File: config.mk
export PLATFORM = ihp-sg13g2
export DESIGN_NAME = pc_sequencer
export DESIGN_NICKNAME = d
export VERILOG_FILES = /design/src/rtl/core_pkg.sv /design/src/rtl/pc_sequencer.sv
export SDC_FILE = /design/constraint.sdc
export NUM_CORES = 1
export LEC_CHECK = 0
export BUFFER_PORTS_ARGS = -buffer_cell sg13g2_buf_2
export CAP_MARGIN = 20
export CORE_MARGIN = 22
export CORE_UTILIZATION = 60
export DETAILED_ROUTE_END_ITERATION = 6
export GPL_TIMING_DRIVEN = 1
export PLACE_DENSITY_LB_ADDON = 0.3
export RECOVER_POWER = 50
export SLEW_MARGIN = 20
export SYNTH_ARGS = -nofsm -noshare
export SYNTH_HDL_FRONTEND = slang
export SYNTH_SLANG_ARGS = --single-unit
export TNS_END_PERCENT = 100
File: constraint.sdc
create_clock -name Clk -period 6 [get_ports Clk]
set_clock_uncertainty 0.05 [all_clocks]
set_input_delay 1.2 -clock Clk [delete_from_list [all_inputs] [get_ports Clk]]
set_output_delay 1.2 -clock Clk [all_outputs]
set_load 0.05 [all_outputs]
File: src/rtl/core_pkg.sv
// Shared types and constants for the custom-ISA core: PC width, reset address,
// sequencer state encoding and the PC type.
package core_pkg;

  localparam int PC_WIDTH   = 10;
  localparam int START_ADDR = 0;

  typedef enum logic [1:0] {IDLE, RUN, DONE} seq_state_t;

  typedef logic [PC_WIDTH-1:0] pc_t;

endpackage

File: src/rtl/pc_sequencer.sv
// Program counter and run-control (Start/Done handshake, wrap fault) sitting after the branch-target LUT.
// Optional macro PC_CYCLE_COUNT_EN builds a saturating RUN-cycle counter on CycleCnt; otherwise CycleCnt is 0.
module pc_sequencer #(
  parameter int PC_width   = core_pkg::PC_WIDTH,
  parameter int START_ADDR = core_pkg::START_ADDR
) (
  input  logic                Clk,
  input  logic                Reset,
  input  logic                Start,
  input  logic                Halt,
  input  logic                BranchAbs,
  input  logic                BranchRel,
  input  logic                Taken,
  input  logic [PC_width-1:0] Target,
  output logic [PC_width-1:0] ProgCtr,
  output logic                Running,
  output logic                Done,
  output logic                Fault,
  output logic [15:0]         CycleCnt
);
  import core_pkg::*;

  localparam logic [PC_width-1:0] start_pc = PC_width'(START_ADDR);
  localparam logic [PC_width-1:0] last_pc  = '1;

  seq_state_t          state, next_state;
  logic [PC_width-1:0] pc_q, pc_d;
  logic                fault_q, fault_d;
  logic                running_q, done_q;

  always_ff @(posedge Clk) begin
    if (Reset) begin
      state     <= IDLE;
      pc_q      <= start_pc;
      fault_q   <= 1'b0;
      running_q <= 1'b0;
      done_q    <= 1'b0;
    end else begin
      state     <= next_state;
      pc_q      <= pc_d;
      fault_q   <= fault_d;
      running_q <= (next_state == RUN);
      done_q    <= (next_state == DONE);
    end
  end

  // Relative offsets are as wide as the PC, so plain addition is the sign-extended modulo add.
  always_comb begin
    next_state = state;
    pc_d       = pc_q;
    fault_d    = fault_q;
    unique case (state)
      IDLE: begin
        if (Start) begin
          next_state = RUN;
          pc_d       = start_pc;
          fault_d    = 1'b0;
        end
      end
      RUN: begin
        if (Halt) begin
          next_state = DONE;
        end else if (BranchAbs && Taken) begin
          pc_d = Target;
        end else if (BranchRel && Taken) begin
          pc_d = pc_q + Target;
        end else if (pc_q == last_pc) begin
          next_state = DONE;
          fault_d    = 1'b1;
        end else begin
          pc_d = pc_q + PC_width'(1);
        end
      end
      DONE: begin
        if (!Start) next_state = IDLE;
      end
      default: next_state = IDLE;
    endcase
  end

  assign ProgCtr = pc_q;
  assign Running = running_q;
  assign Done    = done_q;
  assign Fault   = fault_q;

`ifdef PC_CYCLE_COUNT_EN
  logic [15:0] cnt_q;

  always_ff @(posedge Clk) begin
    if (Reset) begin
      cnt_q <= '0;
    end else if (state == IDLE && next_state == RUN) begin
      cnt_q <= '0;
    end else if (state == RUN && cnt_q != 16'hFFFF) begin
      cnt_q <= cnt_q + 16'd1;
    end
  end

  assign CycleCnt = cnt_q;
`else
  assign CycleCnt = '0;
`endif

endmodule

==> out/qor.json, run 1 <==
{
  "outcome": {
    "status": "finished, final reports clean"
  },
  "floorplanning": {
    "floorplan.initialDensity_pct": 61.1,
    "n_tap_cell": 0,
    "die_height_um": 113,
    "die_x_um": 113,
    "standard_cell_row_count": 18,
    "dieArea_um2": 12800,
    "core_um2": 4670,
    "io_pins": 46
  },
  "routing": {
    "drt_pass1_iterations": 4,
    "post_drt_via_cell_ratio": 6.14,
    "metal4WireLength_um": 256,
    "metal2_length_um": 3510,
    "routedWlPerCell_um": 22.2,
    "route.antenna.remaining_nets": 0,
    "routed_wl_um": 6560,
    "detailroute.via_count": 1817,
    "drc_errors": 0,
    "drt_iter0_drc": 136,
    "metal3WireLength_um": 2790
  },
  "sta": {
    "timing.final.crit_share_pct": 52.0,
    "setup_tns_ns": 0,
    "max_fanout_violation_count": 0,
    "timing_worst_slew_pin_value_ns": 0.413,
    "timing.max_slew.rel_slack_pct": 83.5,
    "finalWorstPathRequiredPeriod_ns": 3.12,
    "final_max_slew_viol_count": 0,
    "final_setup_viols": 0,
    "hold_viol": 0,
    "rsz_0062_raised_after_global_routing": "false",
    "fmax_mhz": 321
  },
  "finish": {
    "antenna_cells": 0,
    "area.growth.synth_to_final_pct": 12.3,
    "layout-drive-gt1-share_pct": 8.78,
    "layoutNonFillerInstCount": 296,
    "finalNetCount": 314
  },
  "clocking": {
    "maximum_root_to_sink_buffer_count": 2,
    "clkSinkCount": 13,
    "cts_setup_buffers": 0,
    "worst_setup_hold_path_clk_slew_ns": 0.07,
    "worstSkewPairLatency_ns": 0.18,
    "post_cts_repair_resize_count": 0,
    "cts_root_buffer": "buf_2",
    "cts-buffers-inserted": 3,
    "htree_levels": 1,
    "cts_tree": "built",
    "cts_hold_buffers": 0
  },
  "power_and_ir_drop": {
    "ir_worst_vdd_mv": 0.612,
    "p_total_uw": 204,
    "power.static_leakage_uw": 0.0970,
    "p_per_area_nw_per_um2": 63.7
  },
  "run": {
    "drv_cap": 0
  },
  "yosys": {
    "synth.ff_latch_count": 13,
    "synth_seq_area_share_pct": 22.3,
    "syn_avg_cell_area_um2": 11.5,
    "synthesis.area_um2": 2850,
    "yosysUniqueCellTypes": 33,
    "syn-instance-count": 247,
    "yosysWarningCount": 1
  },
  "placed_design": {
    "number_of_port_buffers": 29,
    "dpl.cell_count": 292,
    "place.detailed.hpwl_um": 5240,
    "routability_congestion": 0.482
  },
  "critical_path": {
    "startpoint_class": "primary input",
    "crit_path_end_kind": "register",
    "setup.worst_path.class": "primary input to register",
    "path_max_fanout": 7,
    "arrival_ns": 3.13,
    "worst_ep_required_time_ns": 6.01
  },
  "worst_hold_path": {
    "worstHoldPathType": "register to register"
  },
  "grt": {
    "global_route_wire_length_before_repair_um": 10100,
    "grt_pass1_vias": 1723,
    "grt_max_degree": 9,
    "grt.total_usage_pct": 6.95,
    "grt_overflow_total": 0,
    "grt_antenna_before_repair": 0
  }
}
flip-flops by register name (all words and copies together) (netlist names):
signal and count:
Running 1, ProgCtr 10, state 1, Fault 1
per-stage QoR:
step | util, % | setup WS (ns) | hold slack [ns] | cell area [um^2]
after floorplan | - | 3.08 | 0.361 | 3050
after global placement | 68.4 | 2.82 | 0.228 | 3190
after detailed placement | 68.4 | 2.75 | 0.239 | 3190
after CTS | 69.1 | 2.94 | 0.261 | 3230
after global routing | 68.6 | 2.70 | 0.268 | 3200
final | 68.6 | 2.88 | 0.254 | 3200
Yosys cell counts (all sizes together):
cell type / n / area (um^2)
and4: 2 / 29.0
inv: 10 / 54.4
nand4: 5 / 54.4
nand3b: 3 / 38.1
and3: 5 / 63.5
dfrbpq: 13 / 637
o21ai: 27 / 245
a22oi: 7 / 75.9
mux2: 3 / 54.4
nor4: 9 / 120
nand2: 22 / 160
tielo: 1 / 7.26
nor2b: 6 / 58.1
xnor2: 4 / 58.1
nand3: 18 / 163
buf: 25 / 220
nand2b: 8 / 72.6
or3: 1 / 12.7
tiehi: 1 / 7.26
nor2: 21 / 160
nor3: 15 / 136
or2: 5 / 47.2
a21o: 4 / 50.8
and2: 7 / 63.5
a21oi: 19 / 178
a221oi: 6 / 87.1
critical path, stage by stage:
cell      delay (ns)
buf_2           0.09
nand3b_1        0.18
a22oi_1         0.29
a21oi_2         0.19
or3_1           0.19
a21o_1          0.14
o21ai_1         0.10
a221oi_1        0.20
a21oi_1         0.11
nand4_1         0.18
nor4_1          0.18
nand3b_1        0.10
cell type report:
class	instances	area [um^2]
Multi-Input combinational cell	197	1930
Fill cell	288	1470
Sequential cell	13	637
Timing Repair Buffer	43	341
Tie cell	29	210
Inverter	10	54.4
Clock buffer	3	27.2
Clock inverter	1	5.44
logic make-up after synthesis:
kind of cell,count (synthesis),synth area share (%)
compound gates,63,22.3
xor+xnor,4,2.04
buf+inv,35,9.61
flops,13,22.3
mux,3,1.91
other cells,2,0.509
simple gates,127,41.3
layout by cell type (no fill, tap or decap):
master / synthesis / final
or2_1: 4 / 4
o21ai_1: 27 / 27
or3_1: 1 / 1
a21oi_1: 18 / 18
nand4_1: 5 / 5
buf_1: 19 / 27
nor4_2: 2 / 2
mux2_1: 3 / 3
and3_1: 5 / 5
xnor2_1: 4 / 4
a21oi_2: 1 / 1
nor2b_2: 1 / 1
dfrbpq_1: 13 / 13
inv_1: 10 / 11
nor2b_1: 5 / 5
and4_1: 2 / 2
tielo: 1 / 16
nor3_1: 15 / 15
tiehi: 1 / 13
a22oi_1: 7 / 7
or2_2: 1 / 1
nand2_1: 22 / 22
nand2b_1: 8 / 8
nor2_1: 19 / 19
nor2_2: 2 / 2
a221oi_1: 6 / 6
nand3_1: 18 / 18
buf_2: 1 / 19
and2_1: 7 / 7
a21o_1: 4 / 4
nand3b_1: 3 / 3
nor4_1: 7 / 7
power breakdown:
part | total (uW) | switching, uW | internal [uW]
Combinational | 54.0 | 39.0 | 15.0
Clock | 29.6 | 18.9 | 10.6
Sequential | 120 | 1.55 | 119
final timing paths:
check                           cells past startpoint  startpoint         end  slack [ns]
worst max-delay path                               12   Target[0]  ProgCtr[9]        2.88
worst min-delay path                                2       Fault       Fault        0.25
worst max register to register                     12  ProgCtr[0]  ProgCtr[8]        3.70
worst min register to register                      2       Fault       Fault        0.25
metal layers:
| layer | vias up | GRT usage (%) | part of all wire (%) |
|---|---|---|---|
| Metal1 | 951 | - | - |
| Metal2 | 813 | 18.5 | 54 |
| Metal3 | 53 | 10.0 | 43 |
| Metal4 | 0 | 0.463 | 3.9 |
| Metal5 | - | 0 | 0 |
No activity file was read; power rests on OpenSTA's default activity.
==> run 2, diff against run 1 <==
--- a/config.mk
+++ b/config.mk
@@ -5,10 +5,11 @@
 export SDC_FILE = /design/constraint.sdc
 export NUM_CORES = 1
 export LEC_CHECK = 0
+export ABC_AREA = 1
 export BUFFER_PORTS_ARGS = -buffer_cell sg13g2_buf_2
 export CAP_MARGIN = 20
 export CORE_MARGIN = 22
-export CORE_UTILIZATION = 60
+export CORE_UTILIZATION = 51
 export DETAILED_ROUTE_END_ITERATION = 6
 export GPL_TIMING_DRIVEN = 1
 export PLACE_DENSITY_LB_ADDON = 0.3
==> constraint.sdc (replaced) <==
create_clock -name Clk -period 3 [get_ports Clk]
set_clock_uncertainty 0.05 [all_clocks]
set_input_delay 0.6 -clock Clk [delete_from_list [all_inputs] [get_ports Clk]]
set_output_delay 0.6 -clock Clk [all_outputs]
set_load 0.05 [all_outputs]
==> out/qor.json, run 2 <==
{
  "clocking": {
    "cts-buffers-inserted": {"value": 3, "change": "unchanged"},
    "cts_root_buffer": {"value": "buf_2", "change": "unchanged"},
    "cts_setup_buffers": {"value": 0, "change": "unchanged"},
    "worst_setup_hold_path_clk_slew": {"value": 0.08, "unit": "ns", "change": "was 0.07 ns"},
    "clkSinkCount": {"value": 13, "change": "unchanged"},
    "cts_tree": {"value": "built", "change": "unchanged"},
    "worstSkewPairLatency": {"value": 0.18, "unit": "ns", "change": "about the same"},
    "htree_levels": {"value": 1, "change": "unchanged"},
    "post_cts_repair_resize_count": {"value": 0, "change": "unchanged"},
    "maximum_root_to_sink_buffer_count": {"value": 2, "change": "unchanged"},
    "cts_hold_buffers": {"value": 0, "change": "unchanged"}
  },
  "routing": {
    "drt_iter0_drc": {"value": 53, "change": "was 136"},
    "metal4WireLength": {"value": 99, "unit": "um", "change": "was 256 um"},
    "metal2_length": {"value": 2650, "unit": "um", "change": "was 3510 um"},
    "post_drt_via_cell_ratio": {"value": 5.04, "change": "was 6.14"},
    "routed_wl": {"value": 4490, "unit": "um", "change": "was 6560 um"},
    "detailroute.via_count": {"value": 1103, "change": "was 1817"},
    "drt_pass1_iterations": {"value": 4, "change": "unchanged"},
    "routedWlPerCell": {"value": 20.5, "unit": "um", "change": "was 22.2 um"},
    "drc_errors": {"value": 0, "change": "unchanged"},
    "metal3WireLength": {"value": 1730, "unit": "um", "change": "was 2790 um"},
    "route.antenna.remaining_nets": {"value": 0, "change": "unchanged"}
  },
  "yosys": {
    "ys_top_cells_by_count": {"value": "nand2_1, buf_1, inv_1", "change": "was o21ai_1, nand2_1, buf_1, nor2_1"},
    "ys_dominant_reg_cell": {"value": "dfrbpq_1", "change": "unchanged"},
    "yosysTopAreaCellShare": {"value": 31.1, "unit": "%", "change": "was 22.3%"},
    "syn_avg_cell_area": {"value": 11.9, "unit": "um^2", "change": "was 11.5 um^2"},
    "synth.ff_latch_count": {"value": 13, "change": "unchanged"},
    "yosysMostFrequentCell": {"value": "nand2_1", "change": "was o21ai_1"},
    "synth_seq_area_share": {"value": 31.1, "unit": "%", "change": "was 22.3%"},
    "yosysTopAreaCell": {"value": "dfrbpq_1", "change": "unchanged"},
    "synthesis.area": {"value": 2050, "unit": "um^2", "change": "was 2850 um^2"},
    "yosysUniqueCellTypes": {"value": 23, "change": "was 33"},
    "synth_area_leaders": {"value": "dfrbpq_1, nand2_1, nand2_2", "change": "was dfrbpq_1, o21ai_1, a21oi_1"},
    "syn-instance-count": {"value": 173, "change": "was 247"},
    "yosysWarningCount": {"value": 1, "change": "unchanged"}
  },
  "placed_design": {
    "pre_cts_slack": {"value": 0.722, "unit": "ns", "change": "was 2.75 ns"},
    "number_of_port_buffers": {"value": 29, "change": "unchanged"},
    "dpl.cell_count": {"value": 215, "change": "was 292"},
    "placement.cell_area": {"value": 2400, "unit": "um^2", "change": "was 3190 um^2"},
    "routability_congestion": {"value": 0.524, "change": "was 0.482"},
    "place.detailed.hpwl": {"value": 3850, "unit": "um", "change": "was 5240 um"}
  },
  "grt": {
    "grt.total_usage": {"value": 5.72, "unit": "%", "change": "was 6.95%"},
    "grt_antenna_before_repair": {"value": 0, "change": "unchanged"},
    "global_route_wire_length_before_repair": {"value": 7000, "unit": "um", "change": "was 10100 um"},
    "grt_pass1_vias": {"value": 1123, "change": "was 1723"},
    "grt_max_degree": {"value": 9, "change": "unchanged"},
    "grt_overflow_total": {"value": 0, "change": "unchanged"}
  },
  "floorplanning": {
    "core": {"value": 3800, "unit": "um^2", "change": "was 4670 um^2"},
    "standard_cell_row_count": {"value": 16, "change": "was 18"},
    "die_x": {"value": 107, "unit": "um", "change": "was 113 um"},
    "io_pins": {"value": 46, "change": "unchanged"},
    "floorplan.initialDensity": {"value": 53.9, "unit": "%", "change": "was 61.1%"},
    "dieArea": {"value": 11500, "unit": "um^2", "change": "was 12800 um^2"},
    "n_tap_cell": {"value": 0, "change": "unchanged"},
    "die_height": {"value": 107, "unit": "um", "change": "was 113 um"}
  },
  "critical_path": {
    "path_max_fanout": {"value": 8, "change": "was 7"},
    "ff2ff_setup_slack": {"value": 1.34, "unit": "ns", "change": "was 3.70 ns"},
    "worst_ep_required_time": {"value": 3.02, "unit": "ns", "change": "was 6.01 ns"},
    "startpoint_class": {"value": "primary input", "change": "unchanged"},
    "arrival": {"value": 2.14, "unit": "ns", "change": "was 3.13 ns"},
    "crit_path_end_kind": {"value": "register", "change": "unchanged"},
    "setup.worst_path.class": {"value": "primary input to register", "change": "unchanged"}
  },
  "power_and_ir_drop": {
    "power.static_leakage": {"value": 0.0917, "unit": "uW", "change": "was 0.0970 uW"},
    "ir_worst_vdd": {"value": 2.00, "unit": "mV", "change": "was 0.612 mV"},
    "p_per_area": {"value": 161, "unit": "nW/um^2", "change": "was 63.7 nW/um^2"}
  },
  "sta": {
    "fmax_mhz": 473,
    "timing.final.ws_setup": {"value": 0.884, "unit": "ns", "change": "was 2.88 ns"},
    "timing_worst_slew_pin_value": {"value": 0.229, "unit": "ns", "change": "was 0.413 ns"},
    "setup_tns": {"value": 0, "unit": "ns", "change": "unchanged"},
    "timing.final.crit_share_pct": 70.5,
    "finalWorstPathRequiredPeriod_ns": 2.12,
    "rsz_0062_raised_after_global_routing": {"value": "false", "change": "unchanged"},
    "max_fanout_violation_count": {"value": 0, "change": "unchanged"},
    "final_max_slew_viol_count": {"value": 0, "change": "unchanged"},
    "hold_viol": {"value": 0, "change": "unchanged"},
    "timing.max_slew.rel_slack": {"value": 90.9, "unit": "%", "change": "was 83.5%"},
    "final_setup_viols": {"value": 0, "change": "unchanged"},
    "hold_ws": {"value": 0.269, "unit": "ns", "change": "was 0.254 ns"}
  },
  "worst_hold_path": {
    "worstHoldPathType": {"value": "register to register", "change": "unchanged"}
  },
  "finish": {
    "post-route-cell-area": {"value": 2410, "unit": "um^2", "change": "was 3200 um^2"},
    "area.growth.synth_to_final": {"value": 17.4, "unit": "%", "change": "was 12.3%"},
    "finalNetCount": {"value": 237, "change": "was 314"},
    "most_frequent_cells_in_the_layout": {"value": "nand2_1, inv_1, buf_2, buf_1, nand2_2", "change": "was o21ai_1, buf_1, nand2_1"},
    "largest_register_ff_count": {"value": 10, "change": "unchanged"},
    "leading_cell_type_in_the_layout_fill_and_taps_excluded": "nand2_1",
    "layout-drive-gt1-share": {"value": 18.3, "unit": "%", "change": "was 8.78%"},
    "layoutNonFillerInstCount": {"value": 219, "change": "was 296"},
    "antenna_cells": {"value": 0, "change": "unchanged"}
  },
  "run": {
    "drv_cap": {"value": 0, "change": "unchanged"}
  },
  "outcome": {
    "status": {"value": "finished, final reports clean", "change": "unchanged"}
  }
}
run 2: changes by cell type after synthesis, sizes merged, moves of 9 or more:
cell	change
nand2	+33
o21ai	-25
nor3	-12
nor2	-10
nor4	-9
xor2	+9
run 2: logic make-up after synthesis:
logic type                after synthesis  synth area share [%]
buffers and inverters                  38                  12.3
and+or+nand+nor                        85                  35.6
xor gates and xnor gates               16                  11.3
other                                   2                 0.708
DFF                                    13                  31.1
AOI/OAI and AO/OA                      19                  9.02
run 2: final timing paths:
| kind | startpoint | end | cells past startpoint |
|---|---|---|---|
| min reg2reg | Fault | Fault | 2 |
| min | Fault | Fault | 2 |
| max | Taken | ProgCtr[9] | 23 |
| max reg2reg | ProgCtr[8] | ProgCtr[9] | 10 |
run 2: final cells by class:
type	count	area (um^2)
Clock buffer	3	27.2
Inverter	18	98.0
Sequential cell	13	637
Fill cell	236	1400
Timing Repair Buffer	35	283
Multi-Input combinational cell	120	1150
Tie cell	29	210
Clock inverter	1	5.44
run 2: critical path, stage by stage:
cell	delay, ns
buf_1	0.09
nand2_2	0.07
buf_1	0.16
nor2_2	0.10
nor2_2	0.05
o21ai_1	0.14
nand2_1	0.10
nand2_2	0.05
nand2_2	0.05
nand2_2	0.04
nand2_2	0.05
nand2_2	0.04
nand2_2	0.05
nand2_2	0.04
nand2_2	0.05
nand2_2	0.05
nand2_2	0.05
nand2_2	0.05
nand2_2	0.06
nand3_1	0.05
nand3_1	0.11
nand2_2	0.05
a21oi_2	0.05
run 2: through the flow:
step / util (%) / power [uW]
global route: 63.3 / 404
global placement: 63.1 / 330
detailed placement: 63.1 / 332
CTS: 63.9 / 389
finish: 63.3 / 387
floorplan: - / 315
run 2: power breakdown:
part           switching (uW)  internal [uW]  total [uW]
Combinational            62.9           21.4        84.4
Sequential               3.98            239         243
Clock                    38.6           21.2        59.8
run 2: per-layer routing:
metal,part of all wire (%),vias up,GRT usage (%)
Metal5,0,-,0
Metal4,2.2,0,0.176
Metal3,39,21,7.34
Metal2,59,481,16.7
Metal1,-,601,-
==> run 3, diff against run 2 <==
==> constraint.sdc (replaced) <==
create_clock -name Clk -period 2 [get_ports Clk]
set_clock_uncertainty 0.05 [all_clocks]
set_input_delay 0.4 -clock Clk [delete_from_list [all_inputs] [get_ports Clk]]
set_output_delay 0.4 -clock Clk [all_outputs]
set_load 0.05 [all_outputs]
==> out/qor.json, run 3 (synthesis results as in run 2) <==
{
  "power_and_ir_drop": {
    "p_total": {"value": 582, "unit": "uW", "change": "was 387 uW"},
    "power.static_leakage": {"value": 0.0932, "unit": "uW", "change": "was 0.0917 uW"},
    "ir_worst_vdd": {"value": 2.08, "unit": "mV", "change": "was 2.00 mV"},
    "p_per_area": {"value": 242, "unit": "nW/um^2", "change": "was 161 nW/um^2"}
  },
  "worst_hold_path": {
    "worstHoldPathType": {"value": "register to register", "change": "unchanged"}
  },
  "grt": {
    "grt_pass1_vias": {"value": 1134, "change": "was 1123"},
    "grt_antenna_before_repair": {"value": 0, "change": "unchanged"},
    "grt.total_usage": {"value": 5.66, "unit": "%", "change": "was 5.72%"},
    "global_route_wire_length_before_repair": {"value": 7030, "unit": "um", "change": "was 7000 um"},
    "grt_max_degree": {"value": 9, "change": "unchanged"},
    "grt_overflow_total": {"value": 0, "change": "unchanged"}
  },
  "clocking": {
    "post_cts_repair_resize_count": {"value": 0, "change": "unchanged"},
    "worstSkewPairLatency": {"value": 0.18, "unit": "ns", "change": "about the same"},
    "cts_tree": {"value": "built", "change": "unchanged"},
    "maximum_root_to_sink_buffer_count": {"value": 2, "change": "unchanged"},
    "clkSinkCount": {"value": 13, "change": "unchanged"},
    "cts_setup_buffers": {"value": 0, "change": "unchanged"},
    "htree_levels": {"value": 1, "change": "unchanged"},
    "cts_hold_buffers": {"value": 0, "change": "unchanged"},
    "worst_setup_hold_path_clk_slew": {"value": 0.09, "unit": "ns", "change": "was 0.08 ns"},
    "cts-buffers-inserted": {"value": 3, "change": "unchanged"},
    "cts_root_buffer": {"value": "buf_2", "change": "unchanged"}
  },
  "floorplanning": {
    "dieArea": {"value": 11500, "unit": "um^2", "change": "unchanged"},
    "core": {"value": 3800, "unit": "um^2", "change": "unchanged"},
    "n_tap_cell": {"value": 0, "change": "unchanged"},
    "die_x": {"value": 107, "unit": "um", "change": "unchanged"},
    "io_pins": {"value": 46, "change": "unchanged"},
    "die_height": {"value": 107, "unit": "um", "change": "unchanged"},
    "floorplan.initialDensity": {"value": 53.9, "unit": "%", "change": "unchanged"},
    "standard_cell_row_count": {"value": 16, "change": "unchanged"}
  },
  "routing": {
    "routedWlPerCell": {"value": 20.8, "unit": "um", "change": "was 20.5 um"},
    "post_drt_via_cell_ratio": {"value": 5.06, "change": "was 5.04"},
    "drt_pass1_iterations": {"value": 4, "change": "unchanged"},
    "detailroute.via_count": {"value": 1108, "change": "was 1103"},
    "drc_errors": {"value": 0, "change": "unchanged"},
    "routed_wl": {"value": 4560, "unit": "um", "change": "was 4490 um"},
    "route.antenna.remaining_nets": {"value": 0, "change": "unchanged"},
    "drt_iter0_drc": {"value": 59, "change": "was 53"}
  },
  "run": {
    "drv_cap": {"value": 0, "change": "unchanged"}
  },
  "sta": {
    "max_fanout_violation_count": {"value": 0, "change": "unchanged"},
    "timing_worst_slew_pin_value": {"value": 0.226, "unit": "ns", "change": "was 0.229 ns"},
    "setup_tns": {"value": 0, "unit": "ns", "change": "unchanged"},
    "fmax_mhz": 563,
    "timing.final.crit_share_pct": 88.8,
    "finalWorstPathRequiredPeriod_ns": 1.78,
    "rsz_0062_raised_after_global_routing": {"value": "false", "change": "unchanged"},
    "hold_viol": {"value": 0, "change": "unchanged"},
    "final_setup_viols": {"value": 0, "change": "unchanged"},
    "final_max_slew_viol_count": {"value": 0, "change": "unchanged"},
    "hold_ws": {"value": 0.268, "unit": "ns", "change": "was 0.269 ns"},
    "timing.max_slew.rel_slack": {"value": 91.0, "unit": "%", "change": "was 90.9%"}
  },
  "critical_path": {
    "path_delay_family": {"value": "simple AND/OR/NAND/NOR gates", "change": "unchanged"},
    "critical_path_s_most_frequent_cell": {"value": "nand2_2", "change": "unchanged"},
    "slowest_delay": {"value": 0.14, "unit": "ns", "change": "was 0.16 ns"},
    "setup.worst_path.class": {"value": "primary input to register", "change": "unchanged"},
    "path_max_fanout": {"value": 6, "change": "was 8"},
    "arrival": {"value": 1.80, "unit": "ns", "change": "was 2.14 ns"},
    "worst_ep_required_time": {"value": 2.02, "unit": "ns", "change": "was 3.02 ns"},
    "wp_buf_inv": {"value": 1, "change": "was 2"},
    "startpoint_class": {"value": "primary input", "change": "unchanged"},
    "crit_path_end_kind": {"value": "register", "change": "unchanged"},
    "timing.critical_path.cells": {"value": "buf_2 -> nand2_2 -> nor2_2 -> nor2_2 -> o21ai_1 -> nand2_1 -> nand2_2 -> nand2_2 -> nand2_2 -> nand2_2 -> nand2_2 -> nand2_2 -> nand2_2 -> nand2_2 -> nand2_2 -> nand2_2 -> nand2_2 -> nand2_2 -> nand3_1 -> nand3_1 -> nand2_2 -> a21oi_2", "change": "was buf_1 -> nand2_2 -> buf_1 -> nor2_2 -> nor2_2 -> o21ai_1 -> nand2_1 -> nand2_2 -> nand2_2 -> nand2_2 -> nand2_2 -> nand2_2 -> nand2_2 -> nand2_2 -> nand2_2 -> nand2_2 -> nand2_2 -> nand2_2 -> nand2_2 -> nand3_1 -> nand3_1 -> nand2_2 -> a21oi_2"},
    "critical-path-slowest-cell": {"value": "o21ai_1", "change": "was buf_1"}
  },
  "finish": {
    "layout-drive-gt1-share": {"value": 18.3, "unit": "%", "change": "unchanged"},
    "area.growth.synth_to_final": {"value": 17.4, "unit": "%", "change": "unchanged"},
    "antenna_cells": {"value": 0, "change": "unchanged"},
    "post-route-cell-area": {"value": 2410, "unit": "um^2", "change": "unchanged"},
    "largest_register_ff_count": {"value": 10, "change": "unchanged"},
    "most_frequent_cells_in_the_layout": {"value": "nand2_1, inv_1, buf_2, buf_1, nand2_2", "change": "unchanged"},
    "finalNetCount": {"value": 237, "change": "unchanged"},
    "post-route-util": {"value": 63.3, "unit": "%", "change": "unchanged"},
    "leading_cell_type_in_the_layout_fill_and_taps_excluded": {"value": "nand2_1", "change": "unchanged"},
    "num-fill-cells": {"value": 223, "change": "was 236"}
  },
  "placed_design": {
    "number_of_port_buffers": {"value": 29, "change": "unchanged"},
    "place.detailed.hpwl": {"value": 3800, "unit": "um", "change": "was 3850 um"},
    "routability_congestion": {"value": 0.524, "change": "about the same"},
    "placement.cell_area": {"value": 2400, "unit": "um^2", "change": "unchanged"}
  },
  "outcome": {
    "status": {"value": "finished, final reports clean", "change": "unchanged"}
  }
}
==> run 3: stage by stage <==
| stage | cells | setup slack, ns |
|---|---|---|
| 4_1_cts | 219 | 0.247 |
| 2_1_floorplan | 200 | 0.245 |
| 3_3_place_gp | 215 | 0.121 |
| 6_report | 219 | 0.224 |
| 3_5_place_dp | 215 | 0.0563 |
| 5_1_grt | 219 | 0.112 |
==> run 3: tightest hold or removal path: cells and delay by family (launching register included) <==
family / cells / cell delay (ns)
DFF: 1 / 0.20
AOI/OAI and AO/OA: 1 / 0.06
buffers and inverters: 1 / 0.03
==> run 3: power breakdown <==
group | internal [uW] | switching [uW]
Clock | 31.9 | 59.6
Combinational | 32.3 | 94.7
Sequential | 357 | 5.73
==> run 3: path summary, 6_finish.rpt <==
kind / slack (ns) / cells after the start / to / startpoint
worst max-delay path: 0.22 / 22 / ProgCtr[9] / Taken
worst min-delay path: 0.27 / 2 / Fault / Fault
worst max register to register: 0.45 / 19 / ProgCtr[9] / ProgCtr[0]
worst min register to register: 0.27 / 2 / Fault / Fault
==> run 3: metal layers <==
metal	wire [um]	GRT usage [%]	part of all wire [%]
Metal4	149	0	3.3
Metal5	0	0	0
Metal3	1760	7.90	39
Metal2	2650	15.9	58
==> run 3: cell type report <==
cell class	instances	area (um^2)	share of cell area, %
clock inverters	1	5.44	0.226
clock buffers	3	27.2	1.13
multi-input cells	120	1150	47.6
tie cells	29	210	8.74
inverters	18	98.0	4.07
flip-flops and latches	13	637	26.5
repair buffers	35	283	11.8
